[src/rtl/traffic_pkg.sv]
// traffic_pkg: shared definitions for the traffic-light controller and its
// monitor. Phase encodings, monitor FSM states, the stage-1 lamp sample
// struct, default timing constants, and the lamp decode / legal-step helpers.
package traffic_pkg;

  typedef enum logic [1:0] {
    PH_RED     = 2'b00,
    PH_GREEN   = 2'b01,
    PH_YELLOW  = 2'b10,
    PH_INVALID = 2'b11
  } phase_t;

  typedef enum logic {
    ST_SYNC  = 1'b0,
    ST_TRACK = 1'b1
  } mon_state_t;

  typedef struct packed {
    logic red;
    logic green;
    logic yellow;
    logic cond;
  } lamp_sample_t;

  localparam int TL_SHORT_LEN = 32;
  localparam int TL_LONG_LEN  = 64;
  localparam int TL_YEL_LEN   = 5;
  localparam int TL_STUCK_LEN = 200;
  localparam int TL_CNT_W     = 8;

  // Exactly one lamp lit gives a phase; anything else is INVALID.
  function automatic phase_t decode_phase(input logic r, input logic g, input logic y);
    case ({r, g, y})
      3'b100:  return PH_RED;
      3'b010:  return PH_GREEN;
      3'b001:  return PH_YELLOW;
      default: return PH_INVALID;
    endcase
  endfunction

  function automatic logic legal_step(input phase_t from, input phase_t to);
    return ((from == PH_RED)    && (to == PH_GREEN))  ||
           ((from == PH_GREEN)  && (to == PH_YELLOW)) ||
           ((from == PH_YELLOW) && (to == PH_RED));
  endfunction

endpackage

[src/rtl/traffic_light_monitor_if.sv]
// traffic_light_monitor_if: lamp observation bus plus monitor results.
//   lamps/condition/clr_err : driven by the observed system (master)
//   phase .. err_any        : driven by the monitor (slave)
//   cycle_cnt               : present only when TLM_COVER_EN is defined
interface traffic_light_monitor_if
  import traffic_pkg::*;
#(
  parameter int CNT_W = TL_CNT_W
) ();

  logic             red;
  logic             green;
  logic             yellow;
  logic             condition;
  logic             clr_err;
  phase_t           phase;
  logic             len_valid;
  logic [CNT_W-1:0] phase_len;
  logic             err_onehot;
  logic             err_seq;
  logic             err_len;
  logic             err_stuck;
  logic             err_any;
`ifdef TLM_COVER_EN
  logic [15:0]      cycle_cnt;
`endif

  modport master (
    output red, green, yellow, condition, clr_err,
    input  phase, len_valid, phase_len, err_onehot, err_seq, err_len,
           err_stuck, err_any
`ifdef TLM_COVER_EN
    , input cycle_cnt
`endif
  );

  modport slave (
    input  red, green, yellow, condition, clr_err,
    output phase, len_valid, phase_len, err_onehot, err_seq, err_len,
           err_stuck, err_any
`ifdef TLM_COVER_EN
    , output cycle_cnt
`endif
  );

endinterface

[src/rtl/traffic_phase_timer.sv]
// traffic_phase_timer: per-phase run counter and condition-stability tracker.
//   en          : a valid sample is present this cycle
//   load        : the sample starts a new phase (counter loads 1)
//   cond        : condition seen with the sample
//   run_cnt     : cycles spent in the current phase, saturating
//   run_nxt     : value run_cnt takes at the next edge (lets the top
//                 register level errors in step with the counter)
//   cond_stable : condition has not changed since the phase began
//   cond_ref    : condition at phase start; equals the last-cycle value
//                 whenever cond_stable is set
module traffic_phase_timer #(
  parameter int CNT_W = 8
) (
  input  logic             clk,
  input  logic             rst,
  input  logic             en,
  input  logic             load,
  input  logic             cond,
  output logic [CNT_W-1:0] run_cnt,
  output logic [CNT_W-1:0] run_nxt,
  output logic             cond_stable,
  output logic             cond_ref
);

  localparam logic [CNT_W-1:0] CNT_MAX = {CNT_W{1'b1}};

  always_comb begin
    run_nxt = run_cnt;
    if (en) begin
      if (load)                    run_nxt = CNT_W'(1);
      else if (run_cnt != CNT_MAX) run_nxt = run_cnt + CNT_W'(1);
    end
  end

  always_ff @(posedge clk) begin
    if (rst) begin
      run_cnt     <= '0;
      cond_stable <= 1'b0;
      cond_ref    <= 1'b0;
    end else begin
      run_cnt <= run_nxt;
      if (en) begin
        if (load) begin
          cond_stable <= 1'b1;
          cond_ref    <= cond;
        end else if (cond != cond_ref) begin
          cond_stable <= 1'b0;
        end
      end
    end
  end

endmodule

[src/rtl/traffic_light_monitor.sv]
// traffic_light_monitor: passive safety observer for the traffic lamps.
// Stage 1 samples red/green/yellow/condition; stage 2 decodes the phase,
// runs the SYNC/TRACK FSM, checks order/length/one-hot/stuck and registers
// every output (2-cycle latency).
//   clk, rst : shared with the controller (rst synchronous, active-high)
//   mon      : traffic_light_monitor_if.slave (lamps in, results out)
// Optional: define TLM_COVER_EN to add mon.cycle_cnt, the count of
// completed error-free RED->GREEN->YELLOW->RED rounds.
module traffic_light_monitor
  import traffic_pkg::*;
#(
  parameter int SHORT_LEN = TL_SHORT_LEN,
  parameter int LONG_LEN  = TL_LONG_LEN,
  parameter int YEL_LEN   = TL_YEL_LEN,
  parameter int STUCK_LEN = TL_STUCK_LEN,
  parameter int CNT_W     = TL_CNT_W
) (
  input logic                    clk,
  input logic                    rst,
  traffic_light_monitor_if.slave mon
);

  localparam logic [CNT_W-1:0] SHORT_L = CNT_W'(SHORT_LEN);
  localparam logic [CNT_W-1:0] LONG_L  = CNT_W'(LONG_LEN);
  localparam logic [CNT_W-1:0] YEL_L   = CNT_W'(YEL_LEN);
  localparam logic [CNT_W-1:0] STUCK_L = CNT_W'(STUCK_LEN);

  // Stage 1 and its valid pipe: [0] stage 1 holds a real sample,
  // [1] stage 2 has already taken a sample (a previous phase exists).
  lamp_sample_t s1_q;
  logic [1:0]   vld_pipe;

  always_ff @(posedge clk) begin
    if (rst) begin
      s1_q     <= '0;
      vld_pipe <= '0;
    end else begin
      s1_q     <= '{red: mon.red, green: mon.green, yellow: mon.yellow, cond: mon.condition};
      vld_pipe <= {vld_pipe[0], 1'b1};
    end
  end

  phase_t           cur_ph, ph_q;
  logic             sample, first, change;
  logic [CNT_W-1:0] run_cnt, run_nxt, exp_len;
  logic             cond_stable, cond_ref;

  assign cur_ph = decode_phase(s1_q.red, s1_q.green, s1_q.yellow);
  assign sample = vld_pipe[0];
  // The first sample after reset only seeds the phase; it is never a change.
  assign first  = vld_pipe[0] & ~vld_pipe[1];
  assign change = vld_pipe[0] & vld_pipe[1] & (cur_ph != ph_q);

  traffic_phase_timer #(.CNT_W(CNT_W)) u_timer (
    .clk         (clk),
    .rst         (rst),
    .en          (sample),
    .load        (first | change),
    .cond        (s1_q.cond),
    .run_cnt     (run_cnt),
    .run_nxt     (run_nxt),
    .cond_stable (cond_stable),
    .cond_ref    (cond_ref)
  );

  mon_state_t state_q, state_nxt;
  logic       skip_q, skip_nxt;
  logic       oh_nxt, seq_nxt, len_nxt, stuck_nxt, err_now, any_nxt;
  logic       len_valid_q, oh_q, seq_q, lenerr_q, stuck_q, any_q;
  logic [CNT_W-1:0] len_q;

  always_ff @(posedge clk) begin
    if (rst) state_q <= ST_SYNC;
    else     state_q <= state_nxt;
  end

  always_comb begin
    state_nxt = state_q;
    skip_nxt  = skip_q;
    seq_nxt   = 1'b0;
    len_nxt   = 1'b0;
    oh_nxt    = sample & (cur_ph == PH_INVALID);
    stuck_nxt = run_nxt > STUCK_L;
    if (ph_q == PH_YELLOW) exp_len = YEL_L;
    else if (cond_ref)     exp_len = LONG_L;
    else                   exp_len = SHORT_L;
    if (change) begin
      seq_nxt   = ~legal_step(ph_q, cur_ph);
      // The ended phase is checked only when its start was properly
      // observed: not the first phase (SYNC), not INVALID, not entered
      // from INVALID, and with condition steady throughout.
      len_nxt   = (state_q == ST_TRACK) & ~skip_q & (ph_q != PH_INVALID) &
                  cond_stable & (run_cnt != exp_len);
      skip_nxt  = (ph_q == PH_INVALID);
      state_nxt = ST_TRACK;
    end
    err_now = oh_nxt | seq_nxt | len_nxt | stuck_nxt;
    // A new error outranks a simultaneous clear.
    any_nxt = (any_q & ~mon.clr_err) | err_now;
  end

  always_ff @(posedge clk) begin
    if (rst) begin
      ph_q        <= PH_RED;
      len_valid_q <= 1'b0;
      len_q       <= '0;
      oh_q        <= 1'b0;
      seq_q       <= 1'b0;
      lenerr_q    <= 1'b0;
      stuck_q     <= 1'b0;
      any_q       <= 1'b0;
      skip_q      <= 1'b0;
    end else begin
      if (sample) ph_q <= cur_ph;
      len_valid_q <= change;
      if (change) len_q <= run_cnt;
      oh_q        <= oh_nxt;
      seq_q       <= seq_nxt;
      lenerr_q    <= len_nxt;
      stuck_q     <= stuck_nxt;
      any_q       <= any_nxt;
      skip_q      <= skip_nxt;
    end
  end

  assign mon.phase      = ph_q;
  assign mon.len_valid  = len_valid_q;
  assign mon.phase_len  = len_q;
  assign mon.err_onehot = oh_q;
  assign mon.err_seq    = seq_q;
  assign mon.err_len    = lenerr_q;
  assign mon.err_stuck  = stuck_q;
  assign mon.err_any    = any_q;

`ifdef TLM_COVER_EN
  // round_ok: a RED entry has been seen and nothing has gone wrong since.
  logic        round_ok_q;
  logic [15:0] cyc_q;

  always_ff @(posedge clk) begin
    if (rst) begin
      round_ok_q <= 1'b0;
      cyc_q      <= '0;
    end else if (sample) begin
      if (change && ph_q == PH_YELLOW && cur_ph == PH_RED && round_ok_q &&
          !err_now && cyc_q != 16'hFFFF)
        cyc_q <= cyc_q + 16'd1;
      if ((first || change) && cur_ph == PH_RED) round_ok_q <= 1'b1;
      else if (err_now)                          round_ok_q <= 1'b0;
    end
  end

  assign mon.cycle_cnt = cyc_q;
`endif

endmodule

[src/flat_wrapper.sv]
// flat-port wrapper written by rule: the top's interface ports become plain ports
module traffic_light_monitor_flat import traffic_pkg::*;
#(
  parameter int SHORT_LEN = TL_SHORT_LEN,
  parameter int LONG_LEN  = TL_LONG_LEN,
  parameter int YEL_LEN   = TL_YEL_LEN,
  parameter int STUCK_LEN = TL_STUCK_LEN,
  parameter int CNT_W     = TL_CNT_W
)
  (clk, rst, mon_red, mon_green, mon_yellow, mon_condition, mon_clr_err, mon_phase, mon_len_valid, mon_phase_len, mon_err_onehot, mon_err_seq, mon_err_len, mon_err_stuck, mon_err_any);
  traffic_light_monitor_if #(.CNT_W(CNT_W)) mon_i ();
  input logic clk;
  input logic rst;
  input wire logic [$bits(mon_i.red)-1:0] mon_red;
  input wire logic [$bits(mon_i.green)-1:0] mon_green;
  input wire logic [$bits(mon_i.yellow)-1:0] mon_yellow;
  input wire logic [$bits(mon_i.condition)-1:0] mon_condition;
  input wire logic [$bits(mon_i.clr_err)-1:0] mon_clr_err;
  output wire logic [$bits(mon_i.phase)-1:0] mon_phase;
  output wire logic [$bits(mon_i.len_valid)-1:0] mon_len_valid;
  output wire logic [$bits(mon_i.phase_len)-1:0] mon_phase_len;
  output wire logic [$bits(mon_i.err_onehot)-1:0] mon_err_onehot;
  output wire logic [$bits(mon_i.err_seq)-1:0] mon_err_seq;
  output wire logic [$bits(mon_i.err_len)-1:0] mon_err_len;
  output wire logic [$bits(mon_i.err_stuck)-1:0] mon_err_stuck;
  output wire logic [$bits(mon_i.err_any)-1:0] mon_err_any;
  assign mon_i.red = mon_red;
  assign mon_i.green = mon_green;
  assign mon_i.yellow = mon_yellow;
  assign mon_i.condition = mon_condition;
  assign mon_i.clr_err = mon_clr_err;
  assign mon_phase = mon_i.phase;
  assign mon_len_valid = mon_i.len_valid;
  assign mon_phase_len = mon_i.phase_len;
  assign mon_err_onehot = mon_i.err_onehot;
  assign mon_err_seq = mon_i.err_seq;
  assign mon_err_len = mon_i.err_len;
  assign mon_err_stuck = mon_i.err_stuck;
  assign mon_err_any = mon_i.err_any;
  traffic_light_monitor #(.SHORT_LEN(SHORT_LEN), .LONG_LEN(LONG_LEN), .YEL_LEN(YEL_LEN), .STUCK_LEN(STUCK_LEN), .CNT_W(CNT_W)) u_core (.clk(clk), .rst(rst), .mon(mon_i));
endmodule
[config.mk]
export PLATFORM = asap7
export DESIGN_NAME = traffic_light_monitor_flat
export DESIGN_NICKNAME = d
export VERILOG_FILES = /design/src/rtl/traffic_pkg.sv /design/src/rtl/traffic_light_monitor_if.sv /design/src/rtl/traffic_phase_timer.sv /design/src/rtl/traffic_light_monitor.sv /design/src/flat_wrapper.sv
export SDC_FILE = /design/constraint.sdc
export NUM_CORES = 1
export LEC_CHECK = 0
export ABC_AREA = 0
export BUFFER_PORTS_ARGS = -buffer_cell BUFx2_ASAP7_75t_R
export CAP_MARGIN = 0
export CORE_UTILIZATION = 50
export CORNER = TC
export DETAILED_ROUTE_END_ITERATION = 8
export GPL_ROUTABILITY_DRIVEN = 1
export PLACE_DENSITY_LB_ADDON = 0.08
export SLEW_MARGIN = 20
export SYNTH_ARGS = -nofsm -noshare
export SYNTH_HDL_FRONTEND = slang
export SYNTH_SLANG_ARGS = --single-unit
[constraint.sdc]
# times in ps, capacitances in fF
create_clock -name clk -period 740 [get_ports clk]
set_input_delay 148 -clock clk [delete_from_list [all_inputs] [get_ports clk]]
set_output_delay 148 -clock clk [all_outputs]
set_load 10 [all_outputs]
==> flow_summary.json, run 1 <==
{
  "crit_fanout": 7,
  "worstHoldPathType": "flip-flop to flip-flop",
  "gp_congestion": 0.5250,
  "num_antenna_cells": 0,
  "cp-end-kind": "output pin",
  "worst_pin_slew_ps": 130.6,
  "dr.pass1.iters": 2,
  "htreeDepth": 2,
  "setup_viol": 0,
  "fp.dieW_um": 8.953,
  "period_minus_slack_ps": 371.4,
  "synthCells": 188,
  "rsz0062_at_grt": "no",
  "drc": 0,
  "finalHoldViolations": 0,
  "io_pins": 23,
  "die_area_um2": 80.16,
  "drive_above_1_share_pct": 37.68,
  "synth_top_flop_cell": "DFFHQNx1",
  "synth-seq-cells": 34,
  "vias": 1650,
  "dp_hpwl_um": 301,
  "cp.arrival_ps": 223,
  "fin_setup_tns_ps": 0,
  "p_per_area_nw_per_um2": 4148,
  "grt_max_degree": 23,
  "ant_nets": 0,
  "wl_m3_um": 182,
  "clkLatencyLatePin_ps": 51,
  "grt_pass1_wl_um": 668,
  "cts_resized": 0,
  "m2_length_um": 170,
  "wl_um": 402,
  "critPathBufInv": 2,
  "vias_per_cell": 6.420,
  "p_leak_nw": 23.81,
  "cts_setup_buffers": 0,
  "max_slew_margin_pct": 59.19,
  "cp_top_family": "buffers and inverters",
  "row_count": 25,
  "grt_pass1_vias": 1513,
  "max_freq_ghz": 2.692,
  "clock_skew_ps": 4.109,
  "r2r_slack_ps": 412,
  "initial_core_util_pct": 51.81,
  "numClockSinks": 34,
  "fillers": 261,
  "cts_hold_repair.buffers": 0,
  "synth_top_area_share_pct": 41.01,
  "min_period_over_period_pct": 50.19,
  "area_growth_pct": 11.82,
  "crit_path_start_kind": "flip-flop",
  "ir_worst_vdd_v": 0.0007376,
  "path_clk_slew_ps": 31,
  "crit_slowest_cell": "DFFHQNx1",
  "die_h_um": 8.953,
  "clock_path_buffers": 2,
  "drtIter0Drc": 47,
  "clock-root-buffer": "BUFx2",
  "required_ps": 592,
  "cts_tree": "done",
  "slowest_delay_ps": 78,
  "yosys.area.top_type": "DFFHQNx1",
  "maxCapViolCount": 0,
  "finalNetCount": 213,
  "synthArstFlopShare_pct": 0,
  "wl_per_cell_um": 1.564,
  "holdWs_ps": 55.83,
  "synth_area_um2": 24.17,
  "syn_nets": 195,
  "synth_seq_area_share_pct": 41.01,
  "wl_m4_um": 38,
  "track_usage_pct": 6.645,
  "portBuffers": 22,
  "worstSetupPathType": "flip-flop to output pin",
  "core_region_area_um2": 46.66,
  "yosys_warnings": 1,
  "drv_slew": 0,
  "globalRouteOverflowTotal": 0,
  "cts-buffers-inserted": 5,
  "synthDistinctLibCells": 32,
  "run_status": "finished clean",
  "syn_avg_cell_area_um2": 0.1286,
  "synthTopCellsByArea": "DFFHQNx1 (41%), OA211x2 (9.2%), INVx1 (5.2%), AND3x1 (4.3%), NAND2x1 (4.3%)",
  "worstPathCellList": "INVx1, BUFx2"
}
==> kinds of logic after synthesis <==
family          count (synthesis)  synth area share (%)
buf+inv                        41                 9.469
xor+xnor                        7                 4.704
flops                          34                 41.01
compound gates                 42                 20.27
simple gates                   64                 24.55
==> per-stage QoR <==
step	std cells	instance area [µm²]	power (mW)	worst slack (ps)	util, %
floorplan	188	24.17	0.07813	425.0	-
global placement	249	26.27	0.08032	407.4	56.31
detailed placement	249	26.27	0.08042	406.2	56.31
CTS	257	27.03	0.1125	369.0	57.94
global route	257	27.03	0.1151	359.7	57.94
finish	257	27.03	0.1121	368.6	57.94
==> Yosys cell counts (all sizes together) (3+ instances only) <==
master / count
INV: 30
NAND2: 12
OR2: 4
DFFHQN: 34
OA21: 4
NOR2: 8
OR3: 8
AO21: 6
AND2: 10
BUF: 11
AND4: 4
AOI21: 4
OA211: 19
XOR2: 3
OAI21: 5
AND3: 12
XNOR2: 4
==> cells in the final DEF (no fill, tap or decap), types with 4 or more instances in the layout <==
| master | instances |
|---|---|
| XNOR2x2 | 4 |
| OR2x2 | 4 |
| AND2x2 | 9 |
| DFFHQNx1 | 34 |
| AO21x1 | 6 |
| OR3x1 | 7 |
| OAI21x1 | 5 |
| OA211x2 | 19 |
| BUFx2 | 28 |
| AND3x1 | 12 |
| NAND2x1 | 12 |
| NOR2x1 | 8 |
| INVx1 | 29 |
| AOI21x1 | 4 |
| OA21x2 | 4 |
==> state kept, by name, summed over array words and instances, names as in the netlist <==
register,cells
u_core.u_timer.cond_ref,1
u_core.mon.err_seq,1
u_core.u_timer.cond_stable,1
u_core.mon.phase_len,8
u_core.mon.phase,2
u_core.vld_pipe,2
u_core.s1_q,4
u_core.mon.err_onehot,1
u_core.mon.err_len,1
u_core.mon.err_any,1
u_core.skip_q,1
u_core.state_q,1
u_core.u_timer.run_cnt,8
u_core.mon.err_stuck,1
u_core.mon.len_valid,1
==> where the power goes <==
group / switching [mW] / leakage (nW) / total, mW / internal, mW
clock: 0.0178 / 0.853 / 0.0340 / 0.0163
combinational: 0.0108 / 15.4 / 0.0182 / 0.00741
sequential: 0.00323 / 7.59 / 0.0599 / 0.0567
total: 0.0318 / 23.8 / 0.112 / 0.0803
==> final cells by class <==
class / instances / area (µm²) / share of cell area, %
flip-flops and latches: 34 / 9.914 / 36.68
multi-input cells: 113 / 11.97 / 44.28
clock buffers: 8 / 0.7582 / 2.805
repair buffers: 22 / 1.604 / 5.933
inverters: 30 / 1.327 / 4.908
well taps: 50 / 1.458 / 5.394
==> routing by layer <==
metal,track usage (%),share of wire [%]
M2,15.27,42
M3,12.07,45
M4,3.095,9.5
M5,2.143,2.7
M6,0,0
M7,0,0
==> final timing paths <==
check                                          end                 from  cells after the start
worst max-delay path                  mon_phase[0]  u_core.mon.phase[0]                      2
worst min-delay path                u_core.state_q       u_core.state_q                      1
worst max register to register  u_core.mon.err_any       u_core.s1_q[1]                      6
worst min register to register      u_core.state_q       u_core.state_q                      1
(Power assumes the default switching activity.)
==> run 2: changes to the inputs <==
--- a/config.mk
+++ b/config.mk
@@ -5,7 +5,7 @@
 export SDC_FILE = /design/constraint.sdc
 export NUM_CORES = 1
 export LEC_CHECK = 0
-export ABC_AREA = 0
+export ABC_AREA = 1
 export BUFFER_PORTS_ARGS = -buffer_cell BUFx2_ASAP7_75t_R
 export CAP_MARGIN = 0
 export CORE_UTILIZATION = 50
==> constraint.sdc (replaced) <==
# times in ps, capacitances in fF
create_clock -name clk -period 297 [get_ports clk]
set_input_delay 59.4 -clock clk [delete_from_list [all_inputs] [get_ports clk]]
set_output_delay 59.4 -clock clk [all_outputs]
set_load 10 [all_outputs]
==> run 2 against run 1 <==
Effect of this change: via count is 7.2% higher; sequential power grew 140%; synthesized cell count increased by 9.6%; clock power grew to 4.0 times the previous value; die area is 5.9% higher; non-clock buffer count rose by 25; critical endpoint is now u_core.mon.phase_len[2].
==> flow_summary.json, run 2 <==
{
  "run_status": "finished clean",
  "die_area_um2": 84.86,
  "synthDistinctLibCells": 26,
  "clock_skew_ps": 5.428,
  "p_per_area_nw_per_um2": 10780,
  "clock_path_buffers": 2,
  "row_count": 26,
  "worstSetupPathType": "flip-flop to flip-flop",
  "globalRouteOverflowTotal": 0,
  "fin_setup_tns_ps": 0,
  "area_growth_pct": 23.37,
  "drc": 0,
  "numClockSinks": 34,
  "maxCapViolCount": 0,
  "synthTopCellsByArea": "DFFHQNx1 (38%), OAI21x1 (8.5%), OA21x2 (7.8%), NOR2x1 (6.4%), INVx1 (5.2%)",
  "dp_hpwl_um": 354.2,
  "yosys_warnings": 1,
  "max_slew_margin_pct": 67.43,
  "p_leak_nw": 29.78,
  "htreeDepth": 2,
  "drv_slew": 0,
  "finalNetCount": 260,
  "ir_worst_vdd_v": 0.002984,
  "yosys.area.top_type": "DFFHQNx1",
  "worstHoldPathType": "input port to flip-flop",
  "initial_core_util_pct": 51.59,
  "wl_um": 432,
  "fp.dieW_um": 9.212,
  "reg2reg_from": "u_core.s1_q[3]",
  "place_ws_ps": -11.73,
  "clkLatencyLatePin_ps": 54,
  "vias": 1769,
  "num_antenna_cells": 0,
  "cts-buffers-inserted": 5,
  "syn_nets": 213,
  "track_usage_pct": 6.629,
  "cp.arrival_ps": 330,
  "min_from": "mon_condition",
  "syn_avg_cell_area_um2": 0.1263,
  "period_minus_slack_ps": 287.6,
  "min_period_over_period_pct": 96.84,
  "core_region_area_um2": 50.42,
  "drive_above_1_share_pct": 42.91,
  "synth-seq-cells": 34,
  "holdWs_ps": 19.48,
  "dr.pass1.iters": 3,
  "drtIter0Drc": 20,
  "grt_max_degree": 16,
  "vias_per_cell": 5.781,
  "setup_viol": 0,
  "synthArstFlopShare_pct": 0,
  "cts_tree": "done",
  "synth_top_flop_cell": "DFFHQNx1",
  "max_freq_ghz": 3.477,
  "crit_fanout": 6,
  "finalPower_uw": 345.9,
  "gp_congestion": 0.5148,
  "synth_common_cells": "DFFHQNx1 (34), INVx1 (31), OA21x2 (20)",
  "io_pins": 23,
  "synthCells": 206,
  "grt_pass1_wl_um": 725,
  "final_common_cell": "DFFHQNx1",
  "finalInstanceArea_um2": 32.09,
  "path_clk_slew_ps": 35,
  "grt_pass1_vias": 1716,
  "setup.worst_path.start": "u_core.s1_q[3]",
  "cp-end-kind": "flip-flop",
  "crit_path_start_kind": "flip-flop",
  "synth_seq_area_share_pct": 38.12,
  "synth_top_area_share_pct": 38.12,
  "wl_per_cell_um": 1.412,
  "ant_nets": 0,
  "finalHoldViolations": 0,
  "required_ps": 339,
  "die_h_um": 9.212,
  "layout_setup_ws_ps": 9.397,
  "clock-root-buffer": "BUFx2",
  "worst_pin_slew_ps": 104.2,
  "portBuffers": 22,
  "synth_area_um2": 26.01,
  "placed_area_um2": 30.02,
  "mostFrequentLayoutCells": "DFFHQNx1 (33), INVx1 (30), BUFx2 (27)",
  "synth_most_common_cell": "DFFHQNx1"
}
[run 2: cell types whose count changed after synthesis, sizes merged, moves of 5 or more]
cell / delta
OAI21: +14
NOR2: +13
AOI21: +5
INV: +5
NAND2: +5
AND3: -7
OA211: -13
OA21: +16
[run 2: final timing paths]
path | end | depth (start not counted) | slack (ps)
setup reg to reg | u_core.mon.phase_len[2] | 9 | 9
hold reg to reg | u_core.u_timer.cond_ref | 1 | 55
hold / removal | u_core.s1_q[0] | 2 | 19
setup / recovery | u_core.mon.phase_len[2] | 9 | 9
[run 2: final cells by class]
class                   instances  area [µm²]
fillers                       279       18.33
repair buffers                 47       3.966
multi-input cells             130       13.76
clock buffers                   7       1.239
inverters                      35       1.604
well taps                      52       1.516
clock inverters                 1     0.07290
flip-flops and latches         34       9.929
[run 2: cells by family (layout without fill, tap and decap cells)]
| logic type | after synthesis | after routing | share of synthesized area (%) |
|---|---|---|---|
| xor gates and xnor gates | 2 | 2 | 1.233 |
| buffers and inverters | 43 | 90 | 9.305 |
| DFF | 34 | 34 | 38.12 |
| and+or+nand+nor | 66 | 67 | 25.90 |
| AOI/OAI and AO/OA | 61 | 61 | 25.45 |
[run 2: metrics by stage]
step | util, % | std cells
floorplan | - | 206
global placement | 59.54 | 291
detailed placement | 59.54 | 291
CTS | 62.81 | 302
global route | 63.65 | 306
finish | 63.65 | 306
[run 2: per-layer routing]
metal | wire, µm | part of all wire (%) | global-route usage, %
M2 | 174 | 40 | 13.26
M3 | 219 | 51 | 14.16
M4 | 27 | 6.3 | 2.568
M5 | 11 | 2.5 | 2.037
M6 | 0 | 0 | 0
M7 | 0 | 0 | 0
[run 2: critical path, stage by stage, from the launching register on]
cell	delay [ps]
DFFHQNx1	75
NAND2x1	21
NOR2x1	23
OAI21x1	15
NAND2x1	22
AO21x1	28
OR2x6	27
BUFx3	22
OA21x2	22
OA21x2	21
[run 2: what timing repair did]
action	in CTS	in global routing
pin swaps	0	4
gates cloned	0	1
setup buffers	3	3
hold buffers	0	0
endpoints found under the setup margin	10	10
hold endpoints to repair	0	0
gates resized for setup	1	2
[run 2: power breakdown]
part / switching [mW] / internal (mW)
sequential: 0.00489 / 0.141
combinational: 0.0386 / 0.0259
clock: 0.0504 / 0.0851
total: 0.0939 / 0.252
